## src/rtl/led_breathe_pkg.sv

```systemverilog
// Shared types and sizing helpers for the breathing LED driver.
// Included by led_breathe_pwm and pwm_gen.
package led_breathe_pkg;

    typedef enum logic [2:0] {
        IDLE,
        UP,
        HOLD_HI,
        DOWN,
        HOLD_LO
    } breathe_state_t;

    // Largest duty code for a w-bit duty word.
    function automatic int duty_max(input int w);
        return (1 << w) - 1;
    endfunction

    // Counter width for values 0..n-1, never narrower than one bit.
    function automatic int cnt_w(input int n);
        return (n <= 2) ? 1 : $clog2(n);
    endfunction

endpackage

```

## src/rtl/pwm_gen.sv

```systemverilog
// PWM core: prescaler, period counter, period-start pulse,
// glitch-free duty latch and registered output compare.
module pwm_gen
    import led_breathe_pkg::*;
#(
    parameter int DUTY_W   = 8,
    parameter int PRESCALE = 390
) (
    input  logic              clk,
    input  logic              reset_n,
    input  logic              enable_in,
    input  logic [DUTY_W-1:0] duty_in,
    output logic              led_out,
    output logic              period_start
);

    localparam int PRESCALE_W = cnt_w(PRESCALE);
    localparam logic [PRESCALE_W-1:0] PRE_LAST = PRESCALE_W'(PRESCALE - 1);

    logic [PRESCALE_W-1:0] prescaler;
    logic [DUTY_W-1:0]     pwm_cnt;
    logic [DUTY_W-1:0]     cmp_duty;
    logic [DUTY_W-1:0]     cmp_next;
    logic                  start;

    // The compare sees the freshly latched duty on the first count of a period.
    assign start    = (prescaler == '0) && (pwm_cnt == '0);
    assign cmp_next = start ? duty_in : cmp_duty;

    // Free-running prescaler and period counter; only reset stops them.
    always_ff @(posedge clk or negedge reset_n) begin
        if (!reset_n) begin
            prescaler <= '0;
            pwm_cnt   <= '0;
        end else if (prescaler == PRE_LAST) begin
            prescaler <= '0;
            pwm_cnt   <= pwm_cnt + 1'b1;
        end else begin
            prescaler <= prescaler + 1'b1;
        end
    end

    // Latch duty once per period and drive the pin one clk after the counter.
    always_ff @(posedge clk or negedge reset_n) begin
        if (!reset_n) begin
            period_start <= 1'b0;
            cmp_duty     <= '0;
            led_out      <= 1'b0;
        end else begin
            period_start <= start;
            cmp_duty     <= cmp_next;
            led_out      <= enable_in && (pwm_cnt < cmp_next);
        end
    end

endmodule

```

## src/rtl/led_breathe_pwm.sv

```systemverilog
// Breathing LED driver: ramp/hold FSM feeding a PWM core.
// Optional gamma map enabled by defining LED_BREATHE_GAMMA_EN.
module led_breathe_pwm
    import led_breathe_pkg::*;
#(
    parameter int DUTY_W     = 8,
    parameter int PRESCALE   = 390,
    parameter int HOLD_TICKS = 32
) (
    input  logic              clk,
    input  logic              reset_n,
    input  logic              enable,
    input  logic              step_tick,
    output logic              led_out,
    output logic [DUTY_W-1:0] duty,
    output logic              period_start
);

    localparam logic [DUTY_W-1:0] MAX    = DUTY_W'(duty_max(DUTY_W));
    localparam logic [DUTY_W-1:0] MAX_M1 = MAX - 1'b1;
    localparam logic [DUTY_W-1:0] ONE    = DUTY_W'(1);
    localparam int HOLD_W = cnt_w(HOLD_TICKS);
    localparam logic [HOLD_W-1:0] HOLD_LAST =
        HOLD_W'((HOLD_TICKS > 0) ? HOLD_TICKS - 1 : 0);
    localparam bit HOLD_EN = (HOLD_TICKS > 0);

    breathe_state_t    state;
    logic [HOLD_W-1:0] hold_cnt;
    logic              enable_q;
    logic [DUTY_W-1:0] map_duty;

    // Ramp/hold sequencer; a low enable parks it and wins over any strobe.
    always_ff @(posedge clk or negedge reset_n) begin
        if (!reset_n) begin
            state    <= IDLE;
            duty     <= '0;
            hold_cnt <= '0;
            enable_q <= 1'b0;
        end else begin
            enable_q <= enable;
            if (!enable) begin
                state    <= IDLE;
                duty     <= '0;
                hold_cnt <= '0;
            end else begin
                unique case (state)
                    IDLE: begin
                        duty  <= '0;
                        state <= UP;
                    end
                    UP: if (step_tick) begin
                        if (duty >= MAX_M1) begin
                            duty     <= MAX;
                            hold_cnt <= '0;
                            state    <= HOLD_EN ? HOLD_HI : DOWN;
                        end else begin
                            duty <= duty + 1'b1;
                        end
                    end
                    HOLD_HI: if (step_tick) begin
                        if (hold_cnt == HOLD_LAST) begin
                            hold_cnt <= '0;
                            state    <= DOWN;
                        end else begin
                            hold_cnt <= hold_cnt + 1'b1;
                        end
                    end
                    DOWN: if (step_tick) begin
                        if (duty <= ONE) begin
                            duty     <= '0;
                            hold_cnt <= '0;
                            state    <= HOLD_EN ? HOLD_LO : UP;
                        end else begin
                            duty <= duty - 1'b1;
                        end
                    end
                    HOLD_LO: if (step_tick) begin
                        if (hold_cnt == HOLD_LAST) begin
                            hold_cnt <= '0;
                            state    <= UP;
                        end else begin
                            hold_cnt <= hold_cnt + 1'b1;
                        end
                    end
                    default: state <= IDLE;
                endcase
            end
        end
    end

`ifdef LED_BREATHE_GAMMA_EN
    logic [2*DUTY_W-1:0] duty_sq;
    logic [DUTY_W-1:0]   gamma_q;

    assign duty_sq = duty * duty;

    // Squared-duty map, registered to keep the multiplier off the latch path.
    always_ff @(posedge clk or negedge reset_n) begin
        if (!reset_n) begin
            gamma_q <= '0;
        end else begin
            gamma_q <= DUTY_W'(duty_sq >> DUTY_W);
        end
    end

    assign map_duty = gamma_q;
`else
    assign map_duty = duty;
`endif

    pwm_gen #(
        .DUTY_W   (DUTY_W),
        .PRESCALE (PRESCALE)
    ) u_pwm (
        .clk          (clk),
        .reset_n      (reset_n),
        .enable_in    (enable_q),
        .duty_in      (map_duty),
        .led_out      (led_out),
        .period_start (period_start)
    );

endmodule

```

## config.mk

```make
export PLATFORM = ihp-sg13g2
export DESIGN_NAME = led_breathe_pwm
export DESIGN_NICKNAME = d
export VERILOG_FILES = /design/src/rtl/led_breathe_pkg.sv /design/src/rtl/pwm_gen.sv /design/src/rtl/led_breathe_pwm.sv
export SDC_FILE = /design/constraint.sdc
export NUM_CORES = 1
export LEC_CHECK = 0
export BUFFER_PORTS_ARGS = -buffer_cell sg13g2_buf_2
export CORE_ASPECT_RATIO = 0.7
export CORE_UTILIZATION = 50
export CTS_CLUSTER_DIAMETER = 60
export DETAILED_ROUTE_END_ITERATION = 6
export GPL_TIMING_DRIVEN = 0
export PLACE_DENSITY = 0.69
export SLEW_MARGIN = 0
export SYNTH_ARGS = -nofsm -noshare
export SYNTH_HDL_FRONTEND = slang
export SYNTH_SLANG_ARGS = --single-unit
```

## constraint.sdc

```tcl
create_clock -name clk -period 1.71 [get_ports clk]
set_input_delay 0 -clock clk [delete_from_list [all_inputs] [get_ports clk]]
set_output_delay 0 -clock clk [all_outputs]
set_load 0.01 [all_outputs]
```

# == After elaboration in Yosys (flattened, before gate mapping) ==
# Cells that the tools add are included.
# classes
n_reduce_logical,9
n_lt_le_gt_ge,3
addsub,5
eq_ne,17
mux,26
bitwise,0
shifts,0
n_div,0
n_mul,0
# op_table
operator,count
8-bit two-way mux,6
5-bit two-way mux,7
3-bit two-way mux,9
"3-bit inequality test, second input constant",8
8-bit one-hot mux with 3 select lines,1
"8-bit by 1-bit adder with 8-bit output, second input constant",2
3-bit one-hot mux with 5 select lines,1
5-bit one-hot mux with 3 select lines,1
"9-bit by 1-bit adder with 9-bit output, second input constant",1
"9-bit equality test, second input constant",1
9-bit zero test,1
9-bit two-way mux,1
"8-bit >= comparator, second input constant",1
"8-bit by 1-bit <= comparator with 1-bit output, second input constant",1
8-bit zero test,1
8-bit less-than comparator,1
8-bit AND reduction,1
"8-bit by 1-bit subtractor with 8-bit output, second input constant",1
"3-bit by 2-bit equality test with 1-bit output, second input constant",2
6-bit AND reduction,1
"5-bit by 1-bit adder with 5-bit output, second input constant",1
"5-bit equality test, second input constant",1
"4-bit by 1-bit inequality test with 1-bit output, second input constant",1
"4-bit by 2-bit inequality test with 1-bit output, second input constant",1
other kinds (7),8
# word_totals
n_memories,0
word_cells,69
out_inout_bits,10
ramBits,0
reg_bits,44
latch_bits,0
rom_bits,0

# == Longest topological paths before layout ==
# Gate-level depths: netlist of run 1.
# depth
depth_word,5
depth_mapped,8

# == By module ==
# Synthesis of run 1 repeated with hierarchy kept, for this count alone.
# hier_totals
cells_unflattened,277
area_unflattened_um2,4524.8
# modules_own_cells
module,cells_per_inst,instances,area_per_inst_um2,seq_area_each_um2
pwm_gen,117,1,2271.5,1322.7
led_breathe_pwm,160,1,2253.4,832.8

# == Least setup slack after synthesis of run 1 ==
# OpenSTA, ideal clock, no wires.
# synth_path
path_type,reg-to-reg
start,reg duty[4]
end,reg hold_cnt[2]
arrival_time_ns,1.177
path_stages_with_launch,8
n_path_buf,1
required_time_ns,1.582
period_less_slack_ns,1.305
setup_ns,0.128
slack_ns,0.405
cell_sequence,dfrbpq_1 -> buf_8 -> and4_1 -> nand4_1 -> a221oi_1 -> o21ai_1 -> or2_1 -> o21ai_1
# synth_via
elab_chain_len,3
# synth_rtl
item,line_no,rtl
from (decl),led_breathe_pwm.sv:15,"output logic [DUTY_W-1:0] duty,"
from (signal assigned),led_breathe_pwm.sv:57,duty <= duty + 1'b1;
from (signal assigned),led_breathe_pwm.sv:74,duty <= duty - 1'b1;
8-bit by 1-bit <= comparator with 1-bit output or 8-bit >= comparator (tied branches),"led_breathe_pwm.sv:69, led_breathe_pwm.sv:52",
3-bit inequality test (no source line),-,
6-bit AND reduction (no source line) *,-,
to (signal assigned),led_breathe_pwm.sv:65,hold_cnt <= hold_cnt + 1'b1;
to (signal assigned),led_breathe_pwm.sv:82,hold_cnt <= hold_cnt + 1'b1;
to (decl),led_breathe_pwm.sv:28,logic [HOLD_W-1:0] hold_cnt;
# Mark *: on every way between the ends. The rest lies on a longest branch, timed or not.
# A chain may end at the register's enable or synchronous reset.

# == Final worst setup path of run 1 ==
# layout_path
start,reg u_pwm.pwm_cnt[0]
end,reg u_pwm.led_out
# layout_via
elab_chain_len,5
# layout_rtl
item,line_no,rtl
from (decl),pwm_gen.sv:21,logic [DUTY_W-1:0] pwm_cnt;
from (signal assigned),pwm_gen.sv:37,pwm_cnt <= pwm_cnt + 1'b1;
8-bit zero test,pwm_gen.sv:27,assign start = (prescaler == '0) && (pwm_cnt == '0);
1-bit logical AND,pwm_gen.sv:27,
8-bit two-way mux,pwm_gen.sv:28,assign cmp_next = start ? duty_in : cmp_duty;
named net u_pwm.cmp_next[1],pwm_gen.sv:23,logic [DUTY_W-1:0] cmp_next;
8-bit less-than comparator,pwm_gen.sv:52,led_out <= enable_in && (pwm_cnt < cmp_next);
1-bit logical AND,pwm_gen.sv:52,
to (signal assigned),pwm_gen.sv:52,
to (decl),pwm_gen.sv:13,"output logic led_out,"
# The timed path passes the listed nets, and every way through them passes these cells.

==> results of run 1 <==
==> metal layers <==
metal	routed length [um]	share of wire, %	global-route usage (%)
Metal2	3740	48	15.3
Metal3	3960	50	12.1
Metal4	151	1.9	0
Metal5	0	0	0
==> cell usage after synthesis, drive strengths merged <==
cell type  number  area, sq um
a221oi          4         58.1
nor4            6         76.2
a22oi          10          108
dfrbpq         44         2160
and2            5         45.4
and3            4         50.8
nor2           29          214
o21ai          28          254
inv            16         88.9
a21o            5         63.5
and4            3         43.5
or2             4         36.3
nor2b           7         63.5
nand2b         11         99.8
xor2            4         58.1
nand3b          5         63.5
nand2          25          181
buf             8          107
mux2            8          147
or3             1         12.7
a21oi          17          160
nand3           8         72.6
xnor2          14          203
nand4           5         54.4
nor3            9         81.6
==> layout make-up <==
| class | instances | area [sq um] | area share (%) |
|---|---|---|---|
| Multi-Input combinational cell | 212 | 2160 | 43.3 |
| Sequential cell | 44 | 2160 | 43.2 |
| Timing Repair Buffer | 39 | 325 | 6.51 |
| Clock buffer | 9 | 131 | 2.62 |
| Buffer | 8 | 107 | 2.14 |
| Inverter | 16 | 88.9 | 1.78 |
| Clock inverter | 4 | 21.8 | 0.436 |
==> timing repair <==
item | CTS | global route
setup buffers | 0 | 6
gates resized for setup | 0 | 3
endpoints found under the setup margin | 0 | 7
hold endpoints to repair | 1 | 0
hold buffers | 1 | 0
==> worst max-delay path: cells and delay by family (launching register included) <==
family | cells | cell delay [ns]
simple gates | 4 | 0.73
flops | 1 | 0.23
mux | 1 | 0.19
compound gates | 2 | 0.19
buf+inv | 1 | 0.14
==> kinds of logic after synthesis <==
family | after synthesis | synth area share [%]
AOI/OAI and AO/OA | 64 | 14.3
xor gates and xnor gates | 18 | 5.81
buffers and inverters | 24 | 4.36
DFF | 44 | 47.9
muxes | 8 | 3.27
and+or+nand+nor | 122 | 24.4
==> flip-flops by register name, indices dropped and copies added, names as in the netlist <==
signal	cells
u_pwm.prescaler	9
u_pwm.pwm_cnt	8
duty	8
u_pwm.cmp_duty	8
state	3
u_pwm.led_out	1
enable_q	1
hold_cnt	5
u_pwm.period_start	1
==> power by group <==
part / internal [mW] / switching (mW) / total (mW)
sequential: 1.46 / 0.0436 / 1.50
clock: 0.200 / 0.226 / 0.426
combinational: 0.174 / 0.272 / 0.447
total: 1.83 / 0.542 / 2.38
==> layout by cell type, fill, tap and decap left out, drive strengths merged, types with 7 or more instances in the layout <==
| master | synthesis | routed |
|---|---|---|
| buf | 8 | 55 |
| nand2 | 25 | 25 |
| a22oi | 10 | 10 |
| nor2b | 7 | 7 |
| inv | 16 | 20 |
| nand3 | 8 | 8 |
| nor2 | 29 | 29 |
| o21ai | 28 | 28 |
| a21oi | 17 | 17 |
| nand2b | 11 | 11 |
| dfrbpq | 44 | 44 |
| xnor2 | 14 | 14 |
| nor3 | 9 | 9 |
| mux2 | 8 | 8 |
==> stage by stage <==
stage | power, mW | util [%]
floorplan | 1.82 | -
global placement | 1.92 | 54.1
detailed placement | 1.94 | 55.8
CTS | 2.37 | 57.7
global route | 2.48 | 58.5
finish | 2.38 | 58.5
==> worst paths after layout <==
path                                   from            endpoint  slack (ns)
min reg2reg                     hold_cnt[2]         hold_cnt[2]        0.31
min                               step_tick            state[2]        0.15
max in group asynchronous           reset_n  u_pwm.prescaler[4]        1.25
min in group asynchronous           reset_n             duty[3]        0.17
max reg2reg                u_pwm.pwm_cnt[0]       u_pwm.led_out        0.11
max                        u_pwm.pwm_cnt[0]       u_pwm.led_out        0.11
==> out/results.tsv, run 1 <==
stage	metric	value	unit
outcome	status	finished, final reports clean	
sta	timing.hold.ws	0.151	ns
cts	cts_buffers	9	
yosys	synth_nets	284	
finish	layout-drive-gt1-share	10.8	%
detailed_routing	avgRoutedWirePerCell	23.6	um
worst_setup_path	cpMostUsedCell	o21ai_1	
sta	fin_crit_sh	93.7	%
placement	gp_congestion	0.462	
detailed_routing	drt_iter0_markers	177	
yosys	synth-seq-cells	44	
worst_setup_path	path_class	register to register	
yosys	netlist_area	4500	sq um
placement	io_buffers	13	
detailed_routing	first_pass_iters	5	
detailed_routing	drt_wl_total	7850	um
sta	slew_violations	0	
placement	dp_slack	0.0273	ns
cts	clock_path_buffers	2	
worst_setup_path	r2r_cells	8	
finish	instances_no_fill	332	
worst_setup_path	crit_slowest_cell	dfrbpq_1	
floorplan	fp.dieW	148	um
worst_setup_path	cp.arrival	1.71	ns
flow_run	drv_cap	0	
cts	cts_sinks	44	
placement	hpwl	6000	um
detailed_routing	antenna_left	0	
global_route	grt_pass1_vias	2174	
finish	stdcell_area	4990	sq um
detailed_routing	route.detailed.drc	0	
finish	nets	334	
worst_hold_path	hp-class	input pin to register	
sta	hold_viol	0	
sta	tightest_slew	0.375	ns
detailed_routing	num_vias	2146	
worst_setup_path	endpoint_kind	register	
sta	grt_setup_unrepaired	false	
yosys	synthCells	280	
cts	cts_tree	built	
sta	relSlewSlack	85.0	%
sta	setup_slack	0.108	ns
floorplan	die_y	114	um
sta	clock.fmax	624	MHz
yosys	yosys_warnings	1	
finish	fill_cells	476	
sta	finalSetupViolCount	0	
global_route	grt_max_degree	9	
placement	place_area	4760	sq um
worst_setup_path	start_kind	register	
floorplan	core_area	8530	sq um
floorplan	taps	0	
global_route	grt_first_pass_wirelength	12900	um
cts	clk_latency	0.23	ns
worst_hold_path	min_path_cells	5	
worst_setup_path	worstPathCellList	nor4_1, nand3_1, nor2_2, buf_1, mux2_1, o21ai_1, and4_1, o21ai_1	
finish	antennaDiodeCount	0	
cts	cts-htree-levels	3	
cts	cts-root-buf	buf_4	
sta	drv_fanout	0	
yosys	syn_area_per_cell	16.1	sq um
floorplan	io_pins	14	
yosys	synth_cell_types	33	
worst_setup_path	worstPathMaxFanout	6	
pwr	cellLeakagePower	242	nW
sta	skew	0.00732	ns
worst_setup_path	slowest_delay	0.23	ns
detailed_routing	viasPerCell	6.46	
pwr	p_per_area	476	nW/um^2
sta	tns	0	ns
global_route	track_usage	6.77	%
global_route	overflow	0	
worst_setup_path	worst_ep_required_time	1.82	ns
finish	areaGrowthSynthToFinish	10.9	%
pwr	ir_drop	0.00472	V
placement	dp.cells	312	
sta	final.min_clock_period	1.60	ns
floorplan	start_util	52.8	%
floorplan	die_area	17000	sq um
cts	cts.clk_slew.worst_paths	0.04	ns
yosys	seq_area_frac_synth	47.9	%
floorplan	rows	20	
global_route	antenna_found_initial	0	
(Power assumes the default switching activity.)
==> inputs of run 2 (changes only) <==
Settings changed: CORE_UTILIZATION 50 to 45, PLACE_DENSITY 0.69 to default.
==> out/results.tsv, run 2 (synthesis gave the netlist of run 1 again) <==
stage	metric	value	unit	change
outcome	status	finished, final reports clean		unchanged
placement	gp_congestion	0.465		was 0.462
cts	cts_buffers	9		unchanged
sta	drv_fanout	0		unchanged
floorplan	core_area	9450	sq um	was 8530 sq um
sta	final.min_clock_period	1.57	ns	was 1.60 ns
finish	nets	337		was 334
pwr	p_per_area	478	nW/um^2	was 476 nW/um^2
global_route	grt_max_degree	9		unchanged
worst_setup_path	start_kind	register		unchanged
detailed_routing	dr_wl_metal3	4230	um	was 3960 um
worst_setup_path	worst_ep_required_time	1.81	ns	was 1.82 ns
placement	io_buffers	13		unchanged
sta	skew	0.00537	ns	was 0.00732 ns
finish	fill_cells	550		was 476
finish	fin_util	53.0	%	was 58.5%
cts	cts-htree-levels	3		unchanged
finish	instances_no_fill	335		was 332
finish	top_register	u_pwm.prescaler		unchanged
detailed_routing	avgRoutedWirePerCell	23.6	um	about the same
cts	cts-root-buf	buf_4		unchanged
global_route	track_usage	6.27	%	was 6.77%
worst_setup_path	path_class	register to register		unchanged
worst_hold_path	hp-class	input pin to register		unchanged
cts	cts_sinks	44		unchanged
placement	dp.cells	312		unchanged
floorplan	die_area	18300	sq um	was 17000 sq um
flow_run	drv_cap	0		unchanged
detailed_routing	drt_iter0_markers	104		was 177
pwr	ir_drop	0.00542	V	was 0.00472 V
floorplan	io_pins	14		unchanged
finish	largest_reg_flops	9		unchanged
finish	layout_commonest_cell	dfrbpq_1		unchanged
worst_setup_path	worstPathMaxFanout	8		was 6
detailed_routing	drt_wl_total	7910	um	was 7850 um
detailed_routing	viasPerCell	6.28		was 6.46
finish	layout-drive-gt1-share	10.7	%	was 10.8%
detailed_routing	metal2_length	3530	um	was 3740 um
sta	fin_crit_sh	91.8	%	was 93.7%
cts	clk_latency	0.23	ns	about the same
cts	cts_tree	built		unchanged
detailed_routing	num_vias	2103		was 2146
pwr	cellLeakagePower	296	nW	was 242 nW
finish	areaGrowthSynthToFinish	11.3	%	was 10.9%
global_route	antenna_found_initial	0		unchanged
finish	antennaDiodeCount	0		unchanged
sta	finalSetupViolCount	0		unchanged
floorplan	rows	21		was 20
floorplan	start_util	47.6	%	was 52.8%
sta	clock.fmax	637	MHz	was 624 MHz
detailed_routing	route.detailed.drc	0		unchanged
sta	hold_viol	0		unchanged
placement	hpwl	6130	um	was 6000 um
sta	grt_setup_unrepaired	false		unchanged
global_route	grt_first_pass_wirelength	13100	um	was 12900 um
detailed_routing	antenna_left	0		unchanged
cts	cts.clk_slew.worst_paths	0.05	ns	was 0.04 ns
sta	tightest_slew	0.340	ns	was 0.375 ns
sta	slew_violations	0		unchanged
detailed_routing	metal4_length	151	um	unchanged
sta	relSlewSlack	86.4	%	was 85.0%
worst_setup_path	endpoint_kind	register		unchanged
cts	clock_path_buffers	2		unchanged
floorplan	fp.dieW	155	um	was 148 um
global_route	overflow	0		unchanged
detailed_routing	first_pass_iters	4		was 5
worst_setup_path	cp.arrival	1.67	ns	was 1.71 ns
finish	final_cell_mix	dfrbpq_1 (44), buf_1 (29), o21ai_1 (28), nor2_1 (28), nand2_1 (24)		was dfrbpq_1 (44), o21ai_1 (28), nor2_1 (28)
floorplan	die_y	119	um	was 114 um
global_route	grt_pass1_vias	2244		was 2174
finish	stdcell_area	5010	sq um	was 4990 sq um
floorplan	taps	0		unchanged
placement	place_area	4760	sq um	unchanged
sta	tns	0	ns	unchanged
[run 2: cell count changes in the layout (fill, tap and decap cells not counted)]
cell,change
buf_1,+3
buf_2,+1
buf_4,-1
[run 2: path summary, 6_finish.rpt]
kind                                     from                 end  slack [ns]  depth (start not counted)
hold / removal                      step_tick            state[2]        0.19                          5
setup reg to reg                      duty[4]            state[1]        0.14                          9
min in group asynchronous             reset_n   u_pwm.cmp_duty[6]        0.26                          3
max in group asynchronous             reset_n   u_pwm.cmp_duty[0]        1.10                          4
setup / recovery                      duty[4]            state[1]        0.14                          9
hold reg to reg            u_pwm.prescaler[3]  u_pwm.prescaler[3]        0.31                          1
[run 2: where the power goes]
part	total (mW)	internal (mW)	switching, mW
Combinational	0.461	0.180	0.281
Sequential	1.50	1.46	0.0430
Clock	0.431	0.201	0.230
[run 2: timing repair]
| action | 4_1_cts | 5_1_grt |
|---|---|---|
| resized for setup | 0 | 3 |
| setup endpoints to repair | 0 | 7 |
| setup buffers | 0 | 9 |
| hold buffers | 1 | 0 |
| endpoints found under the hold margin | 1 | 0 |
[run 2: per-layer routing]
layer	track usage, %	part of all wire, %	up-vias
Metal5	0	0	-
Metal4	0	1.9	0
Metal3	12.0	53	33
Metal2	13.2	45	949
Metal1	-	-	1121
[run 2: cell type report]
class	count	area, sq um	share of cell area, %
multi-input combinational	212	2160	43.2
sequential	44	2160	43.0
timing repair buffer	42	341	6.81
clock buffer	9	131	2.61
buffer	8	107	2.14
inverter	16	88.9	1.78
clock inverter	4	21.8	0.435
[run 2: through the flow]
stage	hold slack, ns	worst slack, ns	power (mW)
finish	0.186	0.140	2.39
global route	0.169	0.00924	2.52
CTS	0.149	0.0175	2.38
detailed placement	0.109	0.0435	1.95
global placement	0.172	0.199	1.92
floorplan	0.0322	0.405	1.82
[run 2: worst max-delay path, cell delays in order, from the launching register on]
cell,delay [ns]
dfrbpq_1,0.21
buf_8,0.08
buf_2,0.11
and4_1,0.22
nand4_1,0.16
a221oi_1,0.26
nor2_1,0.15
nor3_1,0.11
a21oi_1,0.06
o21ai_1,0.09
==> inputs of run 3 (changes only) <==
Settings changed: CTS_BUF_LIST from default to sg13g2_buf_8 sg13g2_buf_16, SETUP_SLACK_MARGIN from default to 0.1.
==> out/results.tsv, run 3 (synthesis gave the netlist of run 1 again) <==
stage	metric	value	unit	change
cts	clk_latency	0.17	ns	was 0.23 ns
finish	areaGrowthSynthToFinish	13.3	%	was 11.3%
finish	layout-drive-gt1-share	12.6	%	was 10.7%
sta	final.min_clock_period	1.48	ns	was 1.57 ns
finish	antennaDiodeCount	0		unchanged
cts	cts_buffers	9		unchanged
floorplan	core_area	9450	sq um	unchanged
pwr	p_per_area	514	nW/um^2	was 478 nW/um^2
pwr	swShare	22.5	%	was 23.2%
pwr	p_seq_share	57.5	%	was 62.7%
pwr	ir_drop	0.00360	V	was 0.00542 V
pwr	p_int	2.03	mW	was 1.84 mW
pwr	finalPower	2.62	mW	was 2.39 mW
detailed_routing	route.detailed.drc	0		unchanged
detailed_routing	drt_wl_total	7910	um	about the same
sta	tns	0	ns	unchanged
global_route	grt_first_pass_wirelength	13100	um	about the same
global_route	antenna_found_initial	0		unchanged
placement	io_buffers	13		unchanged
finish	multi_input_area	2170	sq um	was 2160 sq um
cts	cts_sinks	44		unchanged
cts	cts_tree	built		unchanged
floorplan	taps	0		unchanged
worst_setup_path	endpoint_kind	register		unchanged
floorplan	fp.dieW	155	um	unchanged
pwr	pwr-share-clk	25.1	%	was 18.0%
floorplan	die_y	119	um	unchanged
finish	instances_no_fill	333		was 335
sta	fin_crit_sh	86.8	%	was 91.8%
finish	fill_cells	542		was 550
global_route	grt_max_degree	9		unchanged
floorplan	rows	21		unchanged
worst_setup_path	cp.arrival	1.54	ns	was 1.67 ns
placement	dp.cells	312		unchanged
pwr	combPwrFrac	17.4	%	was 19.3%
worst_setup_path	path_class	register to register		unchanged
sta	skew	0.00299	ns	was 0.00537 ns
worst_setup_path	start_kind	register		unchanged
global_route	grt_pass1_vias	2246		was 2244
finish	top_register	u_pwm.prescaler		unchanged
floorplan	io_pins	14		unchanged
cts	cts.clk_slew.worst_paths	0.03	ns	was 0.05 ns
detailed_routing	viasPerCell	6.37		was 6.28
sta	finalSetupViolCount	0		unchanged
sta	hold_viol	0		unchanged
pwr	cellLeakagePower	294	nW	was 296 nW
detailed_routing	first_pass_iters	4		unchanged
finish	largest_reg_flops	9		unchanged
finish	regArea	2160	sq um	about the same
detailed_routing	drt_iter0_markers	101		was 104
cts	cts-root-buf	buf_8		was buf_4
detailed_routing	avgRoutedWirePerCell	23.8	um	was 23.6 um
placement	gp_congestion	0.465		unchanged
worst_hold_path	hp-class	register to register		was input pin to register
floorplan	die_area	18300	sq um	unchanged
sta	grt_setup_unrepaired	true		was false
pwr	p_switching	0.588	mW	was 0.554 mW
sta	tightest_slew	0.347	ns	was 0.340 ns
finish	layout_commonest_cell	dfrbpq_1		unchanged
worst_setup_path	worstPathMaxFanout	8		unchanged
cts	cts-htree-levels	3		unchanged
sta	drv_fanout	0		unchanged
global_route	track_usage	6.27	%	unchanged
flow_run	drv_cap	0		unchanged
sta	clock.fmax	674	MHz	was 637 MHz
detailed_routing	num_vias	2121		was 2103
outcome	status	finished, final reports clean		unchanged
placement	hpwl	6130	um	unchanged
cts	clock_path_buffers	2		unchanged
sta	slew_violations	0		unchanged
finish	final_cell_mix	dfrbpq_1 (43), o21ai_1 (28), nor2_1 (27)		was dfrbpq_1 (44), buf_1 (29), o21ai_1 (28), nor2_1 (28), nand2_1 (24)
floorplan	start_util	47.6	%	unchanged
global_route	overflow	0		unchanged
worst_setup_path	worst_ep_required_time	1.76	ns	was 1.81 ns
finish	nets	335		was 337
detailed_routing	antenna_left	0		unchanged
sta	relSlewSlack	86.2	%	was 86.4%
run 3: final cells by class:
| type | instances | area share (%) |
|---|---|---|
| plain buffers | 8 | 2.10 |
| clock buffers | 9 | 4.16 |
| clock inverters | 4 | 0.427 |
| inverters | 16 | 1.74 |
| multi-input cells | 212 | 42.6 |
| flip-flops and latches | 44 | 42.3 |
| repair buffers | 40 | 6.62 |
run 3: per-stage QoR:
| step | utilization [%] | hold slack (ns) | instance area [sq um] | setup WS [ns] |
|---|---|---|---|---|
| final | 54.0 | 0.300 | 5100 | 0.226 |
| after global routing | 54.0 | 0.298 | 5100 | 0.0956 |
| after CTS | 53.3 | 0.211 | 5040 | 0.116 |
| after detailed placement | 50.3 | 0.109 | 4760 | 0.0435 |
| after global placement | 48.9 | 0.172 | 4620 | 0.199 |
| after floorplan | - | 0.0322 | 4500 | 0.405 |
run 3: repair_timing:
action | CTS | global route
setup endpoints to repair | 6 | 9
pin swaps | 1 | 6
gates resized for setup | 0 | 9
hold buffers | 1 | 0
endpoints found under the hold margin | 1 | 0
cloned | 0 | 0
setup buffers | 4 | 3
run 3: worst paths after layout:
path	startpoint	to	slack [ns]	depth (start not counted)
worst max-delay path	duty[4]	state[0]	0.23	9
worst min register to register	u_pwm.prescaler[3]	u_pwm.prescaler[3]	0.30	1
worst max register to register	duty[4]	state[0]	0.23	9
min in group asynchronous	reset_n	u_pwm.cmp_duty[6]	0.31	3
worst min-delay path	u_pwm.prescaler[3]	u_pwm.prescaler[3]	0.30	1
max in group asynchronous	reset_n	u_pwm.cmp_duty[0]	1.05	4
run 3: power by group through the flow:
stage,clock [mW],combinational [mW],sequential [mW]
after floorplan,0,0.306,1.51
after global placement,0,0.405,1.52
after detailed placement,0,0.432,1.52
after CTS,0.676,0.442,1.51
after global routing,0.722,0.512,1.52
final,0.658,0.456,1.51
run 3: layer usage:
layer | track usage [%] | routed length, um
Metal5 | 0 | 13
Metal4 | 0 | 135
Metal3 | 11.8 | 4240
Metal2 | 13.5 | 3520
run 3: critical path, cell delays in order (launching register included):
cell,delay [ns]
dfrbpq_2,0.19
buf_8,0.07
buf_4,0.10
and4_1,0.19
nand4_1,0.15
a221oi_1,0.26
buf_1,0.12
nand2_1,0.08
nor3_2,0.11
a21o_1,0.09
